Note: the PDK is modified. The flow below ran on ASAP7 with modified .lib files, in which the cells' delays, pin capacitances and power were randomly rescaled. The results are therefore not those of the original ASAP7. The other PDK files (.lef, .gds, wire RC) are unchanged.

[src/rtl/matrix_pkg.sv]
// matrix_pkg: shared symbol/state types, matrix geometry, glyph table and arbitration rule
package matrix_pkg;
  typedef enum logic [1:0] {ZERO = 2'd0, A = 2'd1, G = 2'd2} sym_t;
  typedef enum logic [1:0] {IDLE, BLANK, SHOW} scan_st_t;
  localparam int NUM_COLS = 5;
  localparam int NUM_ROWS = 7;
  localparam logic [NUM_ROWS-1:0] GLYPH [3][NUM_COLS] = '{
    '{7'h3E, 7'h51, 7'h49, 7'h45, 7'h3E},
    '{7'h7E, 7'h11, 7'h11, 7'h11, 7'h7E},
    '{7'h3E, 7'h41, 7'h49, 7'h49, 7'h7A}
  };
  // A tie hands the grant to whichever requester did not win last time
  function automatic sym_t arbitrate(logic req_a, logic req_g, sym_t last);
    return req_a && req_g ? (last == A ? G : A) : req_a ? A : req_g ? G : ZERO;
  endfunction
endpackage

[src/rtl/matrix_scan_ctrl_if.sv]
// matrix_scan_ctrl_if: enable/request inputs and column/row drive outputs of the scan controller
interface matrix_scan_ctrl_if;
  logic en;
  logic as;
  logic gt;
  logic [matrix_pkg::NUM_COLS-1:0] c;
  logic [matrix_pkg::NUM_ROWS-1:0] l;
  matrix_pkg::sym_t sym;
  logic frame_done;
  modport master(output en, as, gt, input c, l, sym, frame_done);
  modport slave(input en, as, gt, output c, l, sym, frame_done);
endinterface

[src/rtl/matrix_glyph_rom.sv]
// matrix_glyph_rom: combinational glyph lookup, dark for illegal symbol codes or columns
module matrix_glyph_rom
  import matrix_pkg::*;
(
  input  sym_t                sym,
  input  logic [2:0]          col,
  output logic [NUM_ROWS-1:0] rows
);
  always_comb rows = (sym inside {ZERO, A, G}) && col < 3'(NUM_COLS) ? GLYPH[sym][col] : '0;
endmodule

[src/rtl/matrix_scan_ctrl.sv]
// matrix_scan_ctrl: one-hot column scan with blanking gap and frame-synchronous round-robin symbol select
module matrix_scan_ctrl
  import matrix_pkg::*;
#(
  parameter int PRESCALE  = 4,
  parameter int BLANK_CYC = 1,
  parameter int CNT_W     = 8
) (
  input logic clk,
  input logic rst_n,
  matrix_scan_ctrl_if.slave bus
);
  localparam scan_st_t FIRST = BLANK_CYC == 0 ? SHOW : BLANK;
  localparam logic [CNT_W-1:0] SHOW_END = CNT_W'(PRESCALE - 1);
  localparam logic [CNT_W-1:0] BLANK_END = CNT_W'(BLANK_CYC > 0 ? BLANK_CYC - 1 : 0);
  localparam logic [2:0] LAST_COL = 3'(NUM_COLS - 1);
  scan_st_t state, state_n;
  logic [2:0] col, col_n;
  logic [CNT_W-1:0] cnt, cnt_n;
  sym_t sym, sym_n, last_grant, last_grant_n;
  logic start;
  logic [NUM_ROWS-1:0] rows;
  matrix_glyph_rom u_rom (.sym(sym_n), .col(col_n), .rows(rows));
  assign bus.sym = sym;
  always_comb begin
    state_n = state;
    col_n = col;
    cnt_n = cnt;
    sym_n = sym;
    last_grant_n = last_grant;
    start = 1'b0;
    if (!bus.en) begin
      state_n = IDLE;
      col_n = '0;
      cnt_n = '0;
    end else begin
      unique case (state)
        IDLE: start = 1'b1;
        BLANK: begin
          state_n = cnt == BLANK_END ? SHOW : BLANK;
          cnt_n = cnt == BLANK_END ? '0 : cnt + 1'b1;
        end
        SHOW:
          if (cnt != SHOW_END) cnt_n = cnt + 1'b1;
          else if (col == LAST_COL) start = 1'b1;
          else begin
            col_n = col + 1'b1;
            cnt_n = '0;
            state_n = FIRST;
          end
        default: state_n = IDLE;
      endcase
      if (start) begin
        state_n = FIRST;
        col_n = '0;
        cnt_n = '0;
        sym_n = arbitrate(bus.as, bus.gt, last_grant);
        last_grant_n = sym_n == ZERO ? last_grant : sym_n;
      end
    end
  end
  // Drive is derived from the next state so C, L and the state always move on the same edge
  always_ff @(posedge clk or negedge rst_n)
    if (!rst_n) begin
      state <= IDLE;
      col <= '0;
      cnt <= '0;
      sym <= ZERO;
      last_grant <= G;
      bus.c <= '0;
      bus.l <= '0;
      bus.frame_done <= 1'b0;
    end else begin
      state <= state_n;
      col <= col_n;
      cnt <= cnt_n;
      sym <= sym_n;
      last_grant <= last_grant_n;
      bus.c <= state_n == SHOW ? NUM_COLS'(1) << col_n : '0;
      bus.l <= state_n == SHOW ? rows : '0;
      bus.frame_done <= state_n == SHOW && col_n == LAST_COL && cnt_n == SHOW_END;
    end
endmodule

[src/flat_wrapper.sv]
// flat-port wrapper written by rule: the top's interface ports become plain ports
module matrix_scan_ctrl_flat import matrix_pkg::*;
#(
  parameter int PRESCALE  = 4,
  parameter int BLANK_CYC = 1,
  parameter int CNT_W     = 8
)
  (clk, rst_n, bus_en, bus_as, bus_gt, bus_c, bus_l, bus_sym, bus_frame_done);
  matrix_scan_ctrl_if bus_i ();
  input logic clk;
  input logic rst_n;
  input wire logic [$bits(bus_i.en)-1:0] bus_en;
  input wire logic [$bits(bus_i.as)-1:0] bus_as;
  input wire logic [$bits(bus_i.gt)-1:0] bus_gt;
  output wire logic [$bits(bus_i.c)-1:0] bus_c;
  output wire logic [$bits(bus_i.l)-1:0] bus_l;
  output wire logic [$bits(bus_i.sym)-1:0] bus_sym;
  output wire logic [$bits(bus_i.frame_done)-1:0] bus_frame_done;
  assign bus_i.en = bus_en;
  assign bus_i.as = bus_as;
  assign bus_i.gt = bus_gt;
  assign bus_c = bus_i.c;
  assign bus_l = bus_i.l;
  assign bus_sym = bus_i.sym;
  assign bus_frame_done = bus_i.frame_done;
  matrix_scan_ctrl #(.PRESCALE(PRESCALE), .BLANK_CYC(BLANK_CYC), .CNT_W(CNT_W)) u_core (.clk(clk), .rst_n(rst_n), .bus(bus_i));
endmodule
[config.mk]
export PLATFORM = asap7
export DESIGN_NAME = matrix_scan_ctrl_flat
export DESIGN_NICKNAME = d
export VERILOG_FILES = /design/src/rtl/matrix_pkg.sv /design/src/rtl/matrix_scan_ctrl_if.sv /design/src/rtl/matrix_glyph_rom.sv /design/src/rtl/matrix_scan_ctrl.sv /design/src/flat_wrapper.sv
export SDC_FILE = /design/constraint.sdc
export NUM_CORES = 1
export LEC_CHECK = 0
export ABC_AREA = 0
export BC_NLDM_LIB_FILES = /design/modified/asap7sc7p5t_AO_RVT_FF_nldm_211120.lib /design/modified/asap7sc7p5t_INVBUF_RVT_FF_nldm_220122.lib /design/modified/asap7sc7p5t_OA_RVT_FF_nldm_211120.lib /design/modified/asap7sc7p5t_SIMPLE_RVT_FF_nldm_211120.lib /design/modified/asap7sc7p5t_SEQ_RVT_FF_nldm_220123.lib
export BUFFER_PORTS_ARGS = -buffer_cell BUFx2_ASAP7_75t_R
export CORE_ASPECT_RATIO = 1.4
export CORE_MARGIN = 1
export CORE_UTILIZATION = 38
export CORNER = BC
export CTS_CLUSTER_DIAMETER = 40
export CTS_CLUSTER_SIZE = 12
export DETAILED_ROUTE_END_ITERATION = 16
export PLACE_DENSITY_LB_ADDON = 0.08
export SYNTH_ARGS = -nofsm -noshare
export SYNTH_HDL_FRONTEND = slang
export SYNTH_SLANG_ARGS = --single-unit
export TNS_END_PERCENT = 100
[constraint.sdc]
# times in ps, capacitances in fF
create_clock -name clk -period 365 [get_ports clk]
set_input_delay 18.25 -clock clk [delete_from_list [all_inputs] [get_ports clk]]
set_output_delay 18.25 -clock clk [all_outputs]
set_load 2 [all_outputs]
[asap7_excerpts/config.mk]
# Excerpt of asap7/config.mk
# The design's config.mk overrides what is set with ?=.
export DONT_USE_CELLS          = *x1p*_ASAP7* *xp*_ASAP7*
export DONT_USE_CELLS          += SDF* ICG*
export IO_PLACER_H             ?= M4
export IO_PLACER_V             ?= M5
export PLACE_DENSITY ?= 0.60
export MIN_ROUTING_LAYER       ?= M2
export MIN_CLK_ROUTING_LAYER   ?= M4
export MAX_ROUTING_LAYER       ?= M7
[asap7_excerpts/tech.lef]
# Excerpt of asap7/lef/asap7_tech_1x_201209.lef
LAYER M1
  TYPE ROUTING ;
  DIRECTION VERTICAL ;
  PITCH 0.036 ;
  WIDTH 0.018 ;
END M1
LAYER M2
  TYPE ROUTING ;
  DIRECTION HORIZONTAL ;
  WIDTH 0.018 ;
  PITCH 0.045 0.036 ;
END M2
LAYER M3
  TYPE ROUTING ;
  DIRECTION VERTICAL ;
  PITCH 0.036 ;
  WIDTH 0.018 ;
END M3
LAYER M4
  TYPE ROUTING ;
  DIRECTION HORIZONTAL ;
  PITCH 0.048 ;
  WIDTH 0.024 ;
END M4
LAYER M5
  TYPE ROUTING ;
  DIRECTION VERTICAL ;
  PITCH 0.048 ;
  WIDTH 0.024 ;
END M5
LAYER M6
  TYPE ROUTING ;
  DIRECTION HORIZONTAL ;
  PITCH 0.064 ;
  WIDTH 0.032 ;
END M6
LAYER M7
  TYPE ROUTING ;
  DIRECTION VERTICAL ;
  PITCH 0.064 ;
  WIDTH 0.032 ;
  TYPE ROUTING ;
  DIRECTION VERTICAL ;
END M7
# Excerpt of asap7/lef/asap7sc7p5t_28_R_1x_220121a.lef
SITE asap7sc7p5t
  CLASS CORE ;
  SIZE 0.054 BY 0.270 ;
END asap7sc7p5t
[asap7_excerpts/setRC.tcl]
# Excerpt of asap7/setRC.tcl
# kohm/um and fF/um, for estimates until the routed wires are extracted.
set_layer_rc -layer M2 -resistance 4.62311E-02 -capacitance 1.84542E-01
set_layer_rc -layer M3 -resistance 3.63251E-02 -capacitance 1.53955E-01
set_layer_rc -layer M4 -resistance 2.03083E-02 -capacitance 1.89434E-01
set_layer_rc -layer M5 -resistance 1.93005E-02 -capacitance 1.71593E-01
set_layer_rc -layer M6 -resistance 1.18619E-02 -capacitance 1.76146E-01
set_layer_rc -layer M7 -resistance 1.25311E-02 -capacitance 1.47030E-01
set_wire_rc -signal -resistance 3.23151E-02 -capacitance 1.73323E-01
set_wire_rc -clock -resistance 5.13971E-02 -capacitance 1.44549E-01
[asap7_excerpts/modified/cells.lib]
/* Modified .lib (not the original ASAP7 values) */
/* An excerpt, not the whole library; the values are the modified ones that the flow read. Cells:
   for some kinds of gate, the type with the most total area after synthesis of the first run. Some
   cells of the worst setup path after layout of the first run are included. Delay tables are given
   for some arcs of that path, cut to the rows and columns near its slews and loads. Of an arc's
   conditions, only those that set its delay on the path are kept. Further tables are examples, with
   their first few index points only. Units and nominal conditions, the same in each file, are given
   once. Other cells, attributes and tables are omitted. */
/* /design/modified/asap7sc7p5t_AO_RVT_FF_nldm_211120.lib (modified) */
library (asap7sc7p5t_AO_RVT_FF_nldm_211120) {
  delay_model : table_lookup;
  capacitive_load_unit (1,ff);
  leakage_power_unit : "1pW";
  time_unit : "1ps";
  voltage_unit : "1V";
  input_threshold_pct_fall : 50;
  input_threshold_pct_rise : 50;
  nom_voltage : 0.77;
  output_threshold_pct_fall : 50;
  output_threshold_pct_rise : 50;
  slew_lower_threshold_pct_fall : 10;
  slew_lower_threshold_pct_rise : 10;
  slew_upper_threshold_pct_fall : 90;
  slew_upper_threshold_pct_rise : 90;
  lu_table_template (delay_template_7x7_x1) {
    variable_1 : input_net_transition;
    variable_2 : total_output_net_capacitance;
  }
  power_lut_template (power_template_7x7_x1) {
    variable_1 : input_transition_time;
    variable_2 : total_output_net_capacitance;
  }
  cell (AO21x1_ASAP7_75t_R) {
    area : 0.08748;
    leakage_power () {
      value : 131.224;
    }
    pin (Y) {
      direction : output;
      function : "(A1 * A2) + (B)";
      timing () {
        related_pin : "B";
        timing_sense : positive_unate;
        timing_type : combinational;
        when : "(!A1 * A2)";
        cell_rise (delay_template_7x7_x1) {
          index_1 ("5, 10, 20");
          index_2 ("0.72, 1.44, 2.88");
          values ( \
            "9.72242, 11.729, 15.4119", \
            "11.1219, 13.1021, 16.7965", \
            "13.1161, 15.1373, 18.8685" \
          );
        }
      }
      internal_power () {
        related_pin : "B";
        when : "(!A1 * !A2)";
        rise_power (power_template_7x7_x1) {
          index_1 ("5, 10");
          index_2 ("0.72, 1.44");
          values ( \
            "0.155704, 0.163029", \
            "0.148228, 0.154255" \
          );
        }
      }
    }
    pin (A1) {
      direction : input;
      capacitance : 0.688209;
      rise_capacitance : 0.688209;
      fall_capacitance : 0.678873;
    }
    pin (A2) {
      direction : input;
      capacitance : 0.703932;
      rise_capacitance : 0.703932;
      fall_capacitance : 0.703741;
    }
    pin (B) {
      direction : input;
      capacitance : 0.704254;
      rise_capacitance : 0.695768;
      fall_capacitance : 0.704254;
    }
  }
  cell (AO221x1_ASAP7_75t_R) {
    area : 0.1458;
    pin (Y) {
      direction : output;
      function : "(A1 * A2) + (B1 * B2) + (C)";
      timing () {
        related_pin : "B2";
        timing_sense : positive_unate;
        timing_type : combinational;
        when : "(A1 * !A2 * B1 * !C)";
        cell_rise (delay_template_7x7_x1) {
          index_1 ("5, 10");
          index_2 ("2.88, 5.76, 11.52");
          values ( \
            "22.4124, 29.9021, 44.25", \
            "23.2329, 30.7254, 45.0816" \
          );
        }
      }
    }
    pin (A1) {
      direction : input;
      capacitance : 0.582082;
      rise_capacitance : 0.573737;
      fall_capacitance : 0.582082;
    }
    pin (A2) {
      direction : input;
      capacitance : 0.544135;
      rise_capacitance : 0.540978;
      fall_capacitance : 0.544135;
    }
    pin (B1) {
      direction : input;
      capacitance : 0.633183;
      rise_capacitance : 0.633167;
      fall_capacitance : 0.633183;
    }
    pin (B2) {
      direction : input;
      capacitance : 0.59672;
      rise_capacitance : 0.59672;
      fall_capacitance : 0.591087;
    }
    pin (C) {
      direction : input;
      capacitance : 0.593197;
      rise_capacitance : 0.584624;
      fall_capacitance : 0.593197;
    }
  }
  cell (AOI221x1_ASAP7_75t_R) {
    area : 0.20412;
    pin (Y) {
      direction : output;
      function : "(!A1 * !B1 * !C) + (!A1 * !B2 * !C) + (!A2 * !B1 * !C) + (!A2 * !B2 * !C)";
      timing () {
        related_pin : "C";
        timing_sense : negative_unate;
        timing_type : combinational;
        when : "(A1 * !A2 * B1 * !B2)";
        cell_fall (delay_template_7x7_x1) {
          index_1 ("20, 40, 80");
          index_2 ("1.44, 2.88, 5.76, 11.52");
          values ( \
            "14.1675, 19.2125, 28.7265, 47.5504", \
            "18.2789, 24.6597, 34.7972, 53.6364", \
            "23.8966, 32.1868, 45.238, 65.8947" \
          );
        }
      }
    }
    pin (A1) {
      direction : input;
      capacitance : 1.08299;
      rise_capacitance : 1.06405;
      fall_capacitance : 1.08299;
    }
    pin (A2) {
      direction : input;
      capacitance : 1.03198;
      rise_capacitance : 1.0209;
      fall_capacitance : 1.03198;
    }
    pin (B1) {
      direction : input;
      capacitance : 1.08564;
      rise_capacitance : 1.06834;
      fall_capacitance : 1.08564;
    }
    pin (B2) {
      direction : input;
      capacitance : 1.04029;
      rise_capacitance : 1.03002;
      fall_capacitance : 1.04029;
    }
    pin (C) {
      direction : input;
      capacitance : 1.05821;
      rise_capacitance : 1.05821;
      fall_capacitance : 1.0569;
    }
  }
}
/* /design/modified/asap7sc7p5t_INVBUF_RVT_FF_nldm_220122.lib (modified) */
library (asap7sc7p5t_INVBUF_RVT_FF_nldm_211120) {
  lu_table_template (delay_template_7x7_x1) {
    variable_1 : input_net_transition;
    variable_2 : total_output_net_capacitance;
  }
  cell (BUFx6f_ASAP7_75t_R) {
    area : 0.1458;
    leakage_power () {
      value : 247.883;
    }
    pin (Y) {
      direction : output;
      function : "A";
      timing () {
        related_pin : "A";
        timing_sense : positive_unate;
        timing_type : combinational;
        cell_rise (delay_template_7x7_x1) {
          index_1 ("5, 10, 20");
          index_2 ("2.88, 5.76");
          values ( \
            "11.7386, 13.5222", \
            "13.393, 15.1676", \
            "16.0549, 17.8501" \
          );
        }
      }
    }
    pin (A) {
      direction : input;
      capacitance : 1.46648;
      rise_capacitance : 1.46648;
      fall_capacitance : 1.46258;
    }
  }
  cell (INVx1_ASAP7_75t_R) {
    area : 0.04374;
    leakage_power () {
      value : 43.0534;
    }
    pin (Y) {
      direction : output;
      function : "!A";
      timing () {
        related_pin : "A";
        timing_sense : negative_unate;
        timing_type : combinational;
        cell_rise (delay_template_7x7_x1) {
          index_1 ("40, 80");
          index_2 ("2.88, 5.76");
          values ( \
            "12.65, 18.0591", \
            "17.028, 24.3099" \
          );
        }
      }
    }
    pin (A) {
      direction : input;
      capacitance : 0.752088;
      rise_capacitance : 0.752046;
      fall_capacitance : 0.752088;
    }
  }
}
/* /design/modified/asap7sc7p5t_OA_RVT_FF_nldm_211120.lib (modified) */
library (asap7sc7p5t_OA_RVT_FF_nldm_211120) {
  lu_table_template (delay_template_7x7_x1) {
    variable_1 : input_net_transition;
    variable_2 : total_output_net_capacitance;
  }
  cell (OA211x2_ASAP7_75t_R) {
    area : 0.11664;
    leakage_power () {
      value : 202.161;
    }
    pin (Y) {
      direction : output;
      function : "(A1 * B * C) + (A2 * B * C)";
      timing () {
        related_pin : "A1";
        timing_sense : positive_unate;
        timing_type : combinational;
        cell_rise (delay_template_7x7_x1) {
          index_1 ("5, 10, 20");
          index_2 ("1.44, 2.88, 5.76");
          values ( \
            "15.1, 17.3499, 21.0659", \
            "16.2074, 18.3826, 22.1165", \
            "18.3394, 20.5675, 24.2873" \
          );
        }
      }
    }
    pin (A1) {
      direction : input;
      capacitance : 0.557401;
      rise_capacitance : 0.552738;
      fall_capacitance : 0.557401;
    }
    pin (A2) {
      direction : input;
      capacitance : 0.587532;
      rise_capacitance : 0.587169;
      fall_capacitance : 0.587532;
    }
    pin (B) {
      direction : input;
      capacitance : 0.450128;
      rise_capacitance : 0.450128;
      fall_capacitance : 0.4432;
    }
    pin (C) {
      direction : input;
      capacitance : 0.460679;
      rise_capacitance : 0.460679;
      fall_capacitance : 0.452316;
    }
  }
}
/* /design/modified/asap7sc7p5t_SIMPLE_RVT_FF_nldm_211120.lib (modified) */
library (asap7sc7p5t_SIMPLE_RVT_FF_nldm_250407) {
  lu_table_template (delay_template_7x7) {
    variable_1 : input_net_transition;
    variable_2 : total_output_net_capacitance;
  }
  power_lut_template (power_template_7x7) {
    variable_1 : input_transition_time;
    variable_2 : total_output_net_capacitance;
  }
  cell (AND2x2_ASAP7_75t_R) {
    area : 0.08748;
    cell_leakage_power : 145.309;
    leakage_power () {
      value : 145.309;
    }
    pin (Y) {
      direction : output;
      function : "(A * B)";
      timing () {
        related_pin : "B";
        timing_sense : positive_unate;
        timing_type : combinational;
        cell_rise (delay_template_7x7) {
          index_1 ("20, 40");
          index_2 ("1.44, 2.88");
          values ( \
            "14.5657, 16.5151", \
            "17.316, 19.3048" \
          );
        }
      }
      internal_power () {
        related_pin : "B";
        rise_power (power_template_7x7) {
          index_1 ("5, 10");
          index_2 ("1.44, 2.88");
          values ( \
            "0.952832, 0.984651", \
            "0.938424, 0.966237" \
          );
        }
      }
    }
    pin (A) {
      direction : input;
      capacitance : 0.718219;
      rise_capacitance : 0.718219;
      fall_capacitance : 0.70388;
    }
    pin (B) {
      direction : input;
      capacitance : 0.732804;
      rise_capacitance : 0.731697;
      fall_capacitance : 0.732804;
    }
  }
  cell (NAND2x1_ASAP7_75t_R) {
    area : 0.08748;
    cell_leakage_power : 80.3251;
    leakage_power () {
      value : 80.3251;
    }
    pin (Y) {
      direction : output;
      function : "(!A) + (!B)";
      timing () {
        related_pin : "A";
        timing_sense : negative_unate;
        timing_type : combinational;
        cell_rise (delay_template_7x7) {
          index_1 ("5, 10, 20");
          index_2 ("0.72, 1.44");
          values ( \
            "4.73051, 5.95189", \
            "5.73033, 6.959", \
            "7.49952, 8.96145" \
          );
        }
      }
    }
    pin (A) {
      direction : input;
      capacitance : 1.2732;
      rise_capacitance : 1.2732;
      fall_capacitance : 1.23347;
    }
    pin (B) {
      direction : input;
      capacitance : 1.27505;
      rise_capacitance : 1.27315;
      fall_capacitance : 1.27505;
    }
  }
  cell (NOR2x2_ASAP7_75t_R) {
    area : 0.1458;
    pin (Y) {
      direction : output;
      function : "(!A * !B)";
      timing () {
        related_pin : "A";
        timing_sense : negative_unate;
        timing_type : combinational;
        cell_rise (delay_template_7x7) {
          index_1 ("40, 80, 160");
          index_2 ("1.44, 2.88, 5.76, 11.52");
          values ( \
            "12.2494, 15.3301, 20.613, 29.6256", \
            "14.8472, 18.9476, 25.6479, 36.6383", \
            "17.8399, 23.3213, 32.2959, 46.2683" \
          );
        }
      }
    }
    pin (A) {
      direction : input;
      capacitance : 2.40347;
      rise_capacitance : 2.32421;
      fall_capacitance : 2.40347;
    }
    pin (B) {
      direction : input;
      capacitance : 2.5383;
      rise_capacitance : 2.5383;
      fall_capacitance : 2.53349;
    }
  }
  cell (NOR3x2_ASAP7_75t_R) {
    area : 0.2916;
    cell_leakage_power : 162.915;
    leakage_power () {
      value : 162.915;
    }
    pin (Y) {
      direction : output;
      function : "(!A * !B * !C)";
    }
    pin (A) {
      direction : input;
      capacitance : 3.30654;
      rise_capacitance : 3.30654;
      fall_capacitance : 3.29454;
    }
    pin (B) {
      direction : input;
      capacitance : 3.2324;
      rise_capacitance : 3.11937;
      fall_capacitance : 3.2324;
    }
    pin (C) {
      direction : input;
      capacitance : 3.00034;
      rise_capacitance : 2.87841;
      fall_capacitance : 3.00034;
    }
  }
  cell (OR2x2_ASAP7_75t_R) {
    area : 0.08748;
    cell_leakage_power : 111.071;
    leakage_power () {
      value : 111.071;
    }
    pin (Y) {
      direction : output;
      function : "(A) + (B)";
      timing () {
        related_pin : "A";
        timing_sense : positive_unate;
        timing_type : combinational;
        cell_rise (delay_template_7x7) {
          index_1 ("5, 10, 20");
          index_2 ("1.44, 2.88, 5.76");
          values ( \
            "7.85604, 9.15145, 11.4351", \
            "8.71442, 10.0065, 12.2944", \
            "10.3322, 11.6243, 13.9061" \
          );
        }
      }
    }
    pin (A) {
      direction : input;
      capacitance : 0.643013;
      rise_capacitance : 0.628892;
      fall_capacitance : 0.643013;
    }
    pin (B) {
      direction : input;
      capacitance : 0.640687;
      rise_capacitance : 0.640687;
      fall_capacitance : 0.640048;
    }
  }
  cell (TIEHIx1_ASAP7_75t_R) {
    area : 0.04374;
    cell_leakage_power : 1.28862;
    leakage_power () {
      value : 1.28862;
    }
    pin (H) {
      direction : output;
      function : "1";
    }
  }
  cell (XNOR2x2_ASAP7_75t_R) {
    area : 0.16038;
    cell_leakage_power : 296.381;
    leakage_power () {
      value : 296.381;
    }
    pin (Y) {
      direction : output;
      function : "(A * B) + (!A * !B)";
      timing () {
        related_pin : "A";
        timing_sense : non_unate;
        timing_type : combinational;
        cell_rise (delay_template_7x7) {
          index_1 ("5, 10");
          index_2 ("1.44, 2.88");
          values ( \
            "15.7588, 17.4821", \
            "16.6369, 18.3643" \
          );
        }
      }
    }
    pin (A) {
      direction : input;
      capacitance : 1.3528;
      rise_capacitance : 1.34479;
      fall_capacitance : 1.3528;
    }
    pin (B) {
      direction : input;
      capacitance : 1.26792;
      rise_capacitance : 1.26792;
      fall_capacitance : 1.14777;
    }
  }
}
/* /design/modified/asap7sc7p5t_SEQ_RVT_FF_nldm_220123.lib (modified) */
library (asap7sc7p5t_SEQ_RVT_FF_nldm_220123) {
  lu_table_template (delay_template_7x7) {
    variable_1 : input_net_transition;
    variable_2 : total_output_net_capacitance;
  }
  power_lut_template (passive_power_template_7x1) {
    variable_1 : input_transition_time;
  }
  cell (DFFASRHQNx1_ASAP7_75t_R) {
    area : 0.37908;
    leakage_power () {
      value : 286.006;
    }
    pin (QN) {
      direction : output;
      function : "IQN";
      timing () {
        related_pin : "CLK";
        timing_sense : non_unate;
        timing_type : rising_edge;
        cell_fall (delay_template_7x7) {
          index_1 ("20, 40, 80");
          index_2 ("5.76, 11.52");
          values ( \
            "42.511, 53.3837", \
            "45.4128, 56.2922", \
            "49.268, 60.159" \
          );
        }
      }
    }
    pin (CLK) {
      direction : input;
      capacitance : 0.593719;
      rise_capacitance : 0.593719;
      fall_capacitance : 0.59349;
      internal_power () {
        when : "(!D * !RESETN * !SETN * !QN)";
        rise_power (passive_power_template_7x1) {
          index_1 ("5, 10");
          values ( \
            "0.56196, 0.553829" \
          );
        }
      }
    }
    pin (D) {
      direction : input;
      capacitance : 0.735646;
      rise_capacitance : 0.735646;
      fall_capacitance : 0.732203;
    }
    pin (RESETN) {
      direction : input;
      capacitance : 0.947433;
      rise_capacitance : 0.947433;
      fall_capacitance : 0.944358;
    }
    pin (SETN) {
      direction : input;
      capacitance : 1.37406;
      rise_capacitance : 1.37129;
      fall_capacitance : 1.37406;
    }
    ff (IQN,IQNN) {
      clear : "!SETN";
      clocked_on : "CLK";
      next_state : "!D";
      preset : "!RESETN";
    }
  }
}
Results with the modified .lib:
# After elaboration in Yosys (flattened, before gate mapping)
# Cells that the tools add are included.
[totals] rom_bits=0 reg_bits=30 latch_bits=0 n_memories=0 out_inout_bits=15 input_bits=5 mem_bits_rw=0
[classes] eq_ne=10 n_shift=1 n_addsub=2 div=0 reduce_logical=10 multipliers=0 bitwise=3 mux=36 n_lt_le_gt_ge=3
[op_table] cell="$bmux 35 s2" n=1
[op_table] cell="$mux 35" n=2
[op_table] cell="$mux 8" n=5
[op_table] cell="$mux 7" n=4
[op_table] cell="$mux 2" n=11
[op_table] cell="$bmux 7 s3" n=1
[op_table] cell="$pmux 8 s2" n=1
[op_table] cell="$mux 3" n=5
[op_table] cell="$add 8x1->8 const B" n=1
[op_table] cell="$eq 8x2->1 const B" n=1
[op_table] cell="$logic_not 8->1" n=1
[op_table] cell="$ne 8x2->1 const B" n=1
[op_table] cell="$eq 2x1->1 const B" n=3
[op_table] cell="$eq 2x2->1 const B" n=3
[op_table] cell="$eq 3x3->1 const B" n=2
[op_table] cell="$logic_not 2->1" n=3
[op_table] cell="$pmux 2 s3" n=1
[op_table] cell="$mux 5" n=1
[op_table] cell="$shl 1x3->5 const A" n=1
[op_table] cell="$ge 4x4->1 const B" n=1
[op_table] cell="$logic_and 1x1->1" n=4
[op_table] cell="$not 3->4" n=1
[op_table] cell="$add 3x1->3 const B" n=1
[op_table] cell="$ge 3x3->1 const B" n=1
[op_table] cell="7 further kinds" n=9

# Depth between registers and ports, before layout
# Gate-level depths: netlist of the first run.
[logic_depth] ltp_word=16 depth_mapped=10 mapped_depth_nobuf=8

# By module
# Synthesis of the first run repeated with hierarchy kept, for this count alone.
[unflattened] hier_cells=188 area_unflattened_um2=26.171
[modules_own_cells] module="matrix_scan_ctrl" n_inst=1 cells_per_inst=166 area_per_inst_um2=24.232
[modules_own_cells] module="matrix_glyph_rom" n_inst=1 cells_per_inst=22 area_per_inst_um2=1.939

# Worst setup path after synthesis of the first run
# OpenSTA, ideal clock, no wires.
[synth_timing] path_kind="register -> register" startpoint="reg u_core.cnt[0]" endpoint="reg, netlist name u_core.bus.l[2]" stages_incl_launch_ff=11 setup_ps=10.4 t_required_ps=354.6 slack_ps=170.7 synth_period_minus_slack_ps=194.3 arrival_time_ps=183.9 path_buffers=2 path_cell_list="DFFASRHQNx1 -> BUFx6f -> NOR2x2 -> AND2x2 -> AO221x1 -> BUFx6f -> AO21x2 -> INVx3 -> AND4x1 -> AO21x1 -> AO32x2"
[synth_rtl] element="start, declared" line="matrix_scan_ctrl.sv:19" rtl="logic [CNT_W-1:0] cnt, cnt_n;"
[synth_rtl] element="start signal, assigned" line="matrix_scan_ctrl.sv:76" rtl="cnt <= cnt_n;"
[synth_rtl] element="$ne 8x2->1 (*)" line="matrix_scan_ctrl.sv:44" rtl="if (cnt != SHOW_END) cnt_n = cnt + 1'b1;"
[synth_rtl] element="$mux 1" line="matrix_scan_ctrl.sv:44"
[synth_rtl] element="$pmux 1 s2" line="matrix_scan_ctrl.sv:37" rtl="unique case (state)"
[synth_rtl] element="$mux 1" line="matrix_scan_ctrl.sv:32" rtl="if (!bus.en) begin"
[synth_rtl] element="$mux 3 (*)" line="matrix_scan_ctrl.sv:53" rtl="if (start) begin"
[synth_rtl] element="$mux 3 (*)" line="matrix_scan_ctrl.sv:32"
[synth_rtl] element="net u_core.col_n[0]" line="matrix_scan_ctrl.sv:18" rtl="logic [2:0] col, col_n;"
[synth_rtl] element="$not 3->4 (implied by the code)" line="matrix_glyph_rom.sv:9" rtl="always_comb rows = (sym inside {ZERO, A, G}) && col < 3'(NUM_COLS) ? GLYPH[sym][col] : '0;"
[synth_rtl] element="$bmux 7 s3" line="matrix_glyph_rom.sv:9"
[synth_rtl] element="$mux 7 (implied by the code) (2 in series)" line="matrix_glyph_rom.sv:9"
[synth_rtl] element="$mux 7 (*)" line="matrix_glyph_rom.sv:9"
[synth_rtl] element="$mux 7 (*)" line="matrix_scan_ctrl.sv:80" rtl="bus.l <= state_n == SHOW ? rows : '0;"
# Mark *: on every way through the listed nets, which the timed path passes. The rest lies on a longest branch. The select of a mux whose other input is x is not followed.
# A chain may end at the register's enable or synchronous reset.

# Worst setup path after layout of the first run
[layout_timing] startpoint="reg u_core.cnt[0]" endpoint="reg, netlist name u_core.bus.frame_done"
[layout_via] elab_chain_cells=9
[layout_rtl] element="parallel branches: the longest is 8 deep, another holds $add 8x1->8"
[layout_rtl] element="$logic_and 1x1->1 (*)" line="matrix_scan_ctrl.sv:81" rtl="bus.frame_done <= state_n == SHOW && col_n == LAST_COL && cnt_n == SHOW_END;"
# Mark *: on every way between the ends. The select of a mux whose other input is x is not followed.

# Use of the excerpt's cells after synthesis of the first run
[synth_cell_usage] cell_type="DFFASRHQNx1" n=29 area_um2=10.993
[synth_cell_usage] cell_type="AND2x2" n=18 area_um2=1.575
[synth_cell_usage] cell_type="AO21x1" n=17 area_um2=1.487
[synth_cell_usage] cell_type="INVx1" n=33 area_um2=1.443
[synth_cell_usage] cell_type="NAND2x1" n=10 area_um2=0.875
[synth_cell_usage] cell_type="XNOR2x2" n=3 area_um2=0.481
[synth_cell_usage] cell_type="OA211x2" n=4 area_um2=0.467
[synth_cell_usage] cell_type="BUFx6f" n=3 area_um2=0.437
[synth_cell_usage] cell_type="OR2x2" n=5 area_um2=0.437
[synth_cell_usage] cell_type="AO221x1" n=2 area_um2=0.292
[synth_cell_usage] cell_type="NOR3x2" n=1 area_um2=0.292
[synth_cell_usage] cell_type="AOI221x1" n=1 area_um2=0.204
[synth_cell_usage] cell_type="NOR2x2" n=1 area_um2=0.146
[synth_cell_usage] cell_type="TIEHIx1" n=1 area_um2=0.044
[synth_cell_usage] cell_type="other types (22)" n=54 area_um2=5.788
[synth_cell_usage] cell_type="all cells" n=182 area_um2=24.961

# Slew, load and delay along the final worst setup path of the first run
# With extracted wires. A load is pins plus wire; the timer also models wire resistance, so a delay can differ from the table's value at that load.
[layout_launch] path_kind="register -> register" launch_clk_at_ps=40.8
[layout_path_arcs] cell_type="DFFASRHQNx1" pins="CLK to QN" edges="rise to fall" wire_delay_in_ps=0.0 in_slew_ps=26.0 fanout=9 load_fF=9.33 cell_delay_ps=49.7 out_arrival_ps=90.5
[layout_path_arcs] cell_type="NOR2x2" pins="A to Y" edges="fall to rise" wire_delay_in_ps=1.0 in_slew_ps=42.5 fanout=5 load_fF=5.52 cell_delay_ps=20.3 out_arrival_ps=111.8
[layout_path_arcs] cell_type="AND2x2" pins="B to Y" edges="rise to rise" wire_delay_in_ps=0.4 in_slew_ps=28.9 fanout=1 load_fF=0.70 cell_delay_ps=14.8 out_arrival_ps=127.0
[layout_path_arcs] cell_type="AO221x1" pins="B2 to Y" edges="rise to rise" wire_delay_in_ps=0.1 in_slew_ps=5.4 fanout=8 load_fF=11.50 cell_delay_ps=44.0 out_arrival_ps=171.1
[layout_path_arcs] cell_type="AOI221x1" pins="C to Y" edges="rise to fall" wire_delay_in_ps=0.5 in_slew_ps=70.1 fanout=5 load_fF=4.89 cell_delay_ps=38.5 out_arrival_ps=210.1
[layout_path_arcs] cell_type="INVx1" pins="A to Y" edges="fall to rise" wire_delay_in_ps=0.9 in_slew_ps=52.4 fanout=3 load_fF=3.47 cell_delay_ps=15.2 out_arrival_ps=226.1
[layout_path_arcs] cell_type="AO21x1" pins="B to Y" edges="rise to rise" wire_delay_in_ps=0.2 in_slew_ps=19.6 fanout=1 load_fF=0.86 cell_delay_ps=13.4 out_arrival_ps=239.6
[layout_path_arcs] cell_type="AND4x1" pins="D to Y" edges="rise to rise" wire_delay_in_ps=0.0 in_slew_ps=7.9 fanout=1 load_fF=0.79 cell_delay_ps=17.3 out_arrival_ps=256.9
[layout_path_end] arrival_time_ps=257.0 t_required_ps=395.9 slack_ps=138.9

Results with the modified .lib:
==> flow_summary.toml, run 1 <==
[placed_design]
port_buffers = 19
dp.cells = 291
dpl.hpwl_um = 361
place.gp.congestion = 0.539
postPlaceCellArea_um2 = 28.7

[critical_path]
crit_fanout = 9
critPathSlowestCell = "DFFASRHQNx1"
endpoint_kind = "register"
cp.required_ps = 396
cp.arrival_ps = 257
critPathLaunchType = "register"
max_stage_delay_ps = 50
crit_chain = "NOR2x2 > AND2x2 > AO221x1 > AOI221x1 > INVx1 > AO21x1 > AND4x1"
crit_type = "reg -> reg"

[clock_network]
clock_sinks = 29
root_buffer = "BUFx2"
insertion_delay_ps = 41
cts_resized = 0
clk_path_buf_depth = 2
cts_inserted_buffers = 5
cts-htree-levels = 2
clkTransAtPathRegs_ps = 26
cts_tree = "done"

[final_layout]
final_cell_area_um2 = 30.3
nFillCells = 327
synthToLayoutAreaGrowth_pct = 21.4
layout-drive-gt1-share_pct = 33.0
fin_nets = 237
multiInputGateArea_um2 = 11.5
finalNonFillerCells = 303
seq_area_um2 = 11.0
n_antenna_cell = 0
fin_util_pct = 47.1

[pwr]
p_int_w = 0.000367
switching_share_pct = 24.8
power_w = 0.000488
worst_ir_drop_vdd_mv = 3.91
p_leak_nw = 20.4
pwr-share-clk_pct = 39.6
switching_power_w = 0.000121
power_frac_seq_pct = 35.0
power_density_nw_per_um2 = 16100
power_frac_comb_pct = 25.4

[route]
wl_per_cell_um = 1.54
num_vias = 1703
drtIter0Drc = 30
dr.pass1.iters = 4
drc = 0
via_per_inst = 5.62
wl_um = 466
drt.antenna.violating_nets = 0

[timing]
report.final.slew_viol_count = 0
fin_crit_ps = 226
fin_crit_sh_pct = 61.9
finalSetupTns_ps = 0
max_slew_margin_pct = 63.4
rsz0062_at_grt = "no"
skew_ps = 3.45
tightest_slew_ps = 117
finalHoldViolCount = 0
max_freq_mhz = 4420
finalSetupViolCount = 0

[logic_synthesis]
async_flop_share_pct = 100
synthTopCellsByCount = "33 x INVx1, 29 x DFFASRHQNx1, 18 x AND2x2"
synth_area_leaders = "DFFASRHQNx1 44%, AND2x2 6.3%, AO21x1 6.0%"
yosysWarnings = 1
ys_seq_area_share_pct = 44.0
synth.largest_area_cell = "DFFASRHQNx1"
syn_inst = 182
synth.most_common_cell = "INVx1"
netlist.area_leader.share_pct = 44.0
synth_ff_type = "DFFASRHQNx1"
ys_seq_elements = 29
synth_cell_types = 36
synth_area_um2 = 25.0
synth.avg_cell_area_um2 = 0.137

[floorplanning]
die_h_um = 11.6
coreArea_um2 = 64.3
rows = 35
fp.dieW_um = 8.85
ios = 20
die_area_um2 = 103
start_util_pct = 38.8

[job]
drv_cap = 0

[global_route]
top_usage_layer = "M3"
grt_pass1_wl_um = 786
grt_use_m4_pct = 1.99
grt_max_degree = 30
grt_overflow = 0
globalRoutem2Util_pct = 10.8
grt_pass1_vias = 1687
grt_usage_pct = 6.09
grt_util_m3_pct = 14.4

[run_status]
outcome = "finished, final reports clean"

[hold_path]
worstHoldPathType = "in -> async"
stage by stage:
step           hold slack, ps  setup slack (ps)
6_report                 3.47               139
2_1_floorplan           0.196               171
5_1_grt                  4.72               131
3_5_place_dp             33.3               145
3_3_place_gp             33.2               146
4_1_cts                  5.09               140
worst paths after layout:
check | startpoint | endpoint | slack, ps | cells past startpoint
worst max-delay path | u_core.cnt[0] | u_core.bus.frame_done | 139 | 7
worst min-delay path | rst_n | u_core.last_grant[0] | 3 | 1
worst max register to register | u_core.cnt[0] | u_core.bus.frame_done | 139 | 7
worst min register to register | u_core.cnt[3] | u_core.cnt[3] | 38 | 2
max in group asynchronous | rst_n | u_core.last_grant[1] | 328 | 1
min in group clk | bus_en | u_core.state[0] | 10 | 3
cell usage in the layout (no fill, tap or decap), types with 3 or more instances in the layout:
cell         count
OR2x2            5
AND4x1           3
AND2x2          18
OR4x1            3
NAND2x1         10
AOI21x1          3
OA21x2           4
BUFx2           28
OAI21x1          4
XNOR2x2          3
DFFASRHQNx1     29
AO21x1          17
OR3x1            4
TIEHIx1         29
OA211x2          4
AND4x2           4
INVx1           33
AND3x1          10
registers in the layout (all words and copies together), names as in the netlist:
name / flops
u_core.bus.c: 5
u_core.bus.sym: 2
u_core.col: 3
u_core.bus.l: 6
u_core.bus.frame_done: 1
u_core.last_grant: 2
u_core.state: 2
u_core.cnt: 8
power groups by stage:
stage	Clock (W)	Combinational, W	Sequential, W
final	0.000193	0.000124	0.000171
after floorplan	0	0.000107	0.000171
after global placement	0	0.000119	0.000175
after detailed placement	0	0.000120	0.000175
after CTS	0.000196	0.000124	0.000171
after global routing	0.000199	0.000129	0.000172
routing by layer:
metal | wire length (um) | part of all wire, % | vias up
M1 | - | - | 672
M2 | 147 | 32 | 936
M3 | 275 | 59 | 80
M4 | 32 | 6.9 | 15
M5 | 10 | 2.1 | 0
M6 | 0 | 0 | 0
M7 | 0 | 0 | -
area by class of cell:
type	count	share of cell area [%]
Clock buffer	8	4.19
Inverter	34	5.00
Multi-Input combinational cell	110	38.1
Sequential cell	29	36.3
Tap cell	70	6.74
Tie cell	29	4.19
Timing Repair Buffer	23	5.53
cells by family after synthesis:
group           Yosys count  synth area share [%]
xor+xnor                  4                  2.57
other cells               1                 0.175
simple gates             65                  25.4
compound gates           41                  18.3
buf+inv                  42                  9.58
flops                    29                  44.0
critical path: cells and delay by family, from the launching register on:
family | cells | cell delay [ps]
AO/OA/AOI/OAI | 3 | 96
AND/OR/NAND/NOR | 3 | 52
flip-flops | 1 | 50
buffers and inverters | 1 | 15
timing repair:
action / CTS / global route
hold endpoints to repair: 4 / 0
endpoints found under the setup margin: 0 / 0
setup buffers: 0 / 0
hold buffers: 4 / 0
(Power assumes the default switching activity.)
==> run 2: changes to the inputs <==
==> constraint.sdc (replaced) <==
# times in ps, capacitances in fF
create_clock -name clk -period 190 [get_ports clk]
set_input_delay 9.5 -clock clk [delete_from_list [all_inputs] [get_ports clk]]
set_output_delay 9.5 -clock clk [all_outputs]
set_load 2 [all_outputs]
Results with the modified .lib:
==> run 2 against run 1 <==
Compared with the run above: critical path depth up 1; maximum frequency up 22%; first-iteration DRC count up 20%; clock skew up 0.54 ps; sequential cell count unchanged; global-route usage up 0.19 points; largest cell class unchanged; largest power group is now sequential cells.
==> flow_summary.toml, run 2 (synthesis results as in run 1) <==
[pwr]
p_leak_nw = 22.2
worst_ir_drop_vdd_mv = 4.09
power_density_nw_per_um2 = 24500

[clock_network]
insertion_delay_ps = 40
clk_path_buf_depth = 2
cts-htree-levels = 2
cts_tree = "done"
cts_resized = 0
clock_sinks = 29
clkTransAtPathRegs_ps = 25
cts_inserted_buffers = 5
root_buffer = "BUFx2"

[critical_path]
r2r.worst_path.cells = 8
cp.arrival_ps = 223
crit_type = "reg -> reg"
max_stage_delay_ps = 33
worstSetupEndpoint = "u_core.bus.l[2]"
cpMostUsedCell = "AND4x1"
crit_chain = "AND4x2 > AND4x1 > AO221x1 > BUFx6f > NOR3x2 > AND4x1 > AO21x1 > AO32x2"
r2r_end = "u_core.bus.l[2]"
r2r_slack_ps = 4
endpoint_kind = "register"
critPathLaunch = "u_core.cnt[6]"
cp.required_ps = 228
rr_startpoint = "u_core.cnt[6]"
critPathLaunchType = "register"
critPathSlowestCell = "DFFASRHQNx1"
crit_fanout = 4

[global_route]
grt_max_degree = 30
grt_usage_pct = 6.28
grt_overflow = 0
grt_pass1_vias = 1746
grt_pass1_wl_um = 813

[floorplanning]
ios = 20
die_h_um = 11.6
die_area_um2 = 103
rows = 35
fp.dieW_um = 8.85
start_util_pct = 38.8
coreArea_um2 = 64.3

[placed_design]
dpl.hpwl_um = 384
place_ws_ps = 6.12
dp.cells = 309
port_buffers = 19
place.gp.congestion = 0.511

[timing]
fin_crit_sh_pct = 97.8
fin_crit_ps = 186
max_freq_mhz = 5380
rsz0062_at_grt = "no"
max_slew_margin_pct = 63.5
finalSetupViolCount = 0
finalHoldViolCount = 0
report.final.slew_viol_count = 0
fin_ws_ps = 4.13
skew_ps = 3.99
tightest_slew_ps = 117

[final_layout]
synthToLayoutAreaGrowth_pct = 26.3
fin_nets = 258
layout_commonest_cell = "INVx1"
largest_reg_flops = 8
layout-drive-gt1-share_pct = 38.6
final_cell_mix = "33 x INVx1, 31 x BUFx2, 29 x DFFASRHQNx1, 29 x TIEHIx1"
n_antenna_cell = 0
finalNonFillerCells = 324
largestRegisters = "u_core.cnt (8), u_core.bus.l (6), u_core.bus.c (5)"
regMostFlops = "u_core.cnt"
fin_util_pct = 49.0

[hold_path]
min-delay-start = "bus_gt"
worstHoldPathType = "in -> reg"

[route]
wl_um = 481
drtIter0Drc = 36
via_per_inst = 5.44
wl_per_cell_um = 1.48
drc = 0
dr.pass1.iters = 2
drt.antenna.violating_nets = 0
num_vias = 1762

[run_status]
outcome = "finished, final reports clean"

[job]
drv_cap = 0
==> run 2: changes by cell type in the layout (fill, tap and decap cells not counted) <==
cell and delta:
INVx3 +1, BUFx12 -2, BUFx2 +3, BUFx4f +1, BUFx6f +1, BUFx3 +18, BUFx24 -1
==> run 2: cell type report <==
cell class | count | area (um^2)
tie | 29 | 1.27
clock buffer | 7 | 0.554
fill | 375 | 32.8
clock inverter | 1 | 0.0729
tap | 70 | 2.04
multi-input combinational | 110 | 11.5
sequential | 29 | 11.0
timing repair buffer | 44 | 3.54
inverter | 34 | 1.52
==> run 2: worst max-delay path, delay by kind of cell (launching register included) <==
kind | cells | cell delay [ps]
AND/OR/NAND/NOR | 4 | 67
AO/OA/AOI/OAI | 3 | 62
flip-flops | 1 | 33
buffers and inverters | 1 | 19
==> run 2: layer usage <==
metal | vias up | GRT usage, % | wire [um]
M5 | 0 | 1.93 | 13
M6 | 0 | 0 | 0
M2 | 964 | 10.8 | 145
M3 | 70 | 15.4 | 292
M7 | - | 0 | 0
M1 | 714 | - | -
M4 | 14 | 1.87 | 30
==> run 2: through the flow <==
step                      cell area, um^2  TNS (ps)  total power, W  hold WS [ps]
after floorplan                      26.2     -2.90        0.000534         -8.55
after global placement               30.4         0        0.000587          26.3
after detailed placement             30.4         0        0.000590          26.6
after CTS                            31.4         0        0.000775          1.08
after global routing                 31.5         0        0.000792         0.645
final                                31.5         0        0.000771          2.45
==> run 2: power breakdown <==
group	switching, W	internal, W	leakage [nW]
clock	0.0000918	0.0000885	0.395
sequential	0.0000195	0.000305	4.53
combinational	0.000119	0.000148	17.3
==> run 2: repair_timing <==
action | CTS | global route
setup buffers | 0 | 1
setup endpoints to repair | 0 | 1
hold buffers | 6 | 0
hold endpoints to repair | 15 | 0
==> run 2: worst min-delay path by stage <==
stage | depth (start not counted) | slack, ps | end
global route | 3 | 0.6 | u_core.state[0]
detailed placement | 2 | 27 | u_core.last_grant[1]
floorplan | 0 | -9 | u_core.last_grant[1]
finish | 4 | 2 | u_core.last_grant[0]
global placement | 2 | 26 | u_core.last_grant[1]
CTS | 3 | 1 | u_core.state[0]
==> run 3: changes to the inputs <==
--- a/config.mk
+++ b/config.mk
@@ -15,6 +15,7 @@
 export CTS_CLUSTER_DIAMETER = 40
 export CTS_CLUSTER_SIZE = 12
 export DETAILED_ROUTE_END_ITERATION = 16
+export MAX_ROUTING_LAYER = M5
 export PLACE_DENSITY_LB_ADDON = 0.08
 export SYNTH_ARGS = -nofsm -noshare
 export SYNTH_HDL_FRONTEND = slang
Results with the modified .lib:
==> run 3 against run 2 <==
Compared with the run above: worst setup slack worse by 2.2 ps; die area did not move; clock skew down 0.56 ps; sequential cell count unchanged; sequential share of layout area decreased by 0.68 points; hold slack improved by 0.073 ps; cell area increased by 2.0%; largest cell class unchanged; largest power group is now clock; highest routed layer unchanged.
==> flow_summary.toml, run 3 (synthesis results as in run 1) <==
[route]
dr.pass1.iters = 3
drc = 0
num_vias = 1741
drt.antenna.violating_nets = 0
wl_per_cell_um = 1.48
wl_um = 481
drtIter0Drc = 39
via_per_inst = 5.37

[timing]
tightest_slew_ps = 117
max_freq_mhz = 5320
report.final.slew_viol_count = 0
fin_crit_sh_pct = 99.0
finalHoldViolCount = 0
rsz0062_at_grt = "no"
fin_crit_ps = 188
finalSetupTns_ps = 0
finalSetupViolCount = 0
fin_ws_ps = 1.98
max_slew_margin_pct = 63.6
skew_ps = 3.43

[pwr]
power_frac_comb_pct = 27.7
p_int_w = 0.000727
switching_power_w = 0.000237
power_density_nw_per_um2 = 30000
pwr-share-clk_pct = 38.6
power_frac_seq_pct = 33.7
power_w = 0.000964
switching_share_pct = 24.6
p_leak_nw = 22.8
worst_ir_drop_vdd_mv = 8.61

[placed_design]
place.gp.congestion = 0.563
dp.cells = 309
postPlaceCellArea_um2 = 30.4
dpl.hpwl_um = 387
port_buffers = 19
place_ws_ps = 5.55

[global_route]
grt_max_degree = 30
grt_overflow = 0
grt_usage_pct = 8.22
grt_pass1_vias = 1776
grt_pass1_wl_um = 824

[final_layout]
synthToLayoutAreaGrowth_pct = 28.8
largestRegisters = "u_core.cnt (8), u_core.bus.l (6), u_core.bus.c (5)"
layout_commonest_cell = "INVx1"
final_cell_mix = "33 x INVx1, 31 x BUFx2, 29 x DFFASRHQNx1, 29 x TIEHIx1, 18 x AND2x2"
fin_nets = 258
regMostFlops = "u_core.cnt"
largest_reg_flops = 8
nFillCells = 373
multiInputGateArea_um2 = 11.5
seq_area_um2 = 11.0
n_antenna_cell = 0
finalNonFillerCells = 324
final_cell_area_um2 = 32.1
layout-drive-gt1-share_pct = 38.6

[floorplanning]
die_h_um = 11.6
die_area_um2 = 103
start_util_pct = 38.8
fp.dieW_um = 8.85
ios = 20
coreArea_um2 = 64.3
rows = 35

[critical_path]
endpoint_kind = "register"
cp.required_ps = 229
crit_fanout = 4
critPathLaunchType = "register"
cp.arrival_ps = 227
crit_type = "reg -> reg"

[clock_network]
insertion_delay_ps = 41
clkTransAtPathRegs_ps = 26
cts_tree = "done"
clock_sinks = 29
cts_inserted_buffers = 5
cts_post_setup_buffers_inserted = 0
root_buffer = "BUFx2"
clk_path_buf_depth = 2
cts-htree-levels = 2

[job]
drv_cap = 0

[hold_path]
worstHoldPathType = "in -> reg"

[run_status]
outcome = "finished, final reports clean"
run 3: layout make-up:
cell class | instances | share of cell area, %
timing repair buffer | 44 | 11.0
clock buffer | 8 | 3.95
tap | 70 | 6.35
tie | 29 | 3.95
multi-input combinational | 110 | 35.9
inverter | 34 | 4.72
sequential | 29 | 34.2
run 3: worst paths after layout:
| check | from | end | slack (ps) | cells after the start |
|---|---|---|---|---|
| max | u_core.cnt[7] | u_core.bus.l[2] | 2 | 8 |
| min | bus_gt | u_core.last_grant[0] | 3 | 4 |
| max reg2reg | u_core.cnt[7] | u_core.bus.l[2] | 2 | 8 |
| min reg2reg | u_core.last_grant[0] | u_core.last_grant[0] | 42 | 2 |
| max in group asynchronous | rst_n | u_core.last_grant[1] | 148 | 2 |
| min in group asynchronous | rst_n | u_core.last_grant[0] | 8 | 2 |
run 3: through the flow:
stage | hold slack, ps | util (%)
2_1_floorplan | -8.55 | -
3_3_place_gp | 26.3 | 47.2
3_5_place_dp | 26.6 | 47.2
4_1_cts | 0.834 | 50.0
5_1_grt | 0.617 | 50.0
6_report | 2.53 | 50.0
run 3: worst max-delay path, stage by stage, from the launching register on:
cell and delay [ps]:
DFFASRHQNx1 35, AND4x2 26, AND4x1 18, AO221x1 24, BUFx6f 19, NOR3x2 12
AND4x1 12, AO21x1 14, AO32x2 24
run 3: timing repair:
item / CTS / global route
resized for setup: 0 / 0
hold buffers: 7 / 0
setup endpoints to repair: 0 / 0
endpoints found under the hold margin: 21 / 0
run 3: power groups by stage:
stage	Clock [W]	Combinational [W]	Sequential (W)
global route	0.000382	0.000277	0.000327
floorplan	0	0.000206	0.000328
global placement	0	0.000254	0.000333
finish	0.000372	0.000267	0.000325
detailed placement	0	0.000256	0.000334
CTS	0.000376	0.000267	0.000325
run 3: routing by layer:
layer | global-route usage, % | wire length, um | part of all wire (%) | vias up
M7 | - | 0 | 0 | -
M6 | - | 0 | 0 | 0
M5 | 1.85 | 13 | 2.7 | 0
M4 | 1.70 | 25 | 5.2 | 12
M3 | 15.3 | 288 | 60 | 57
M2 | 11.2 | 153 | 32 | 958
M1 | - | - | - | 714
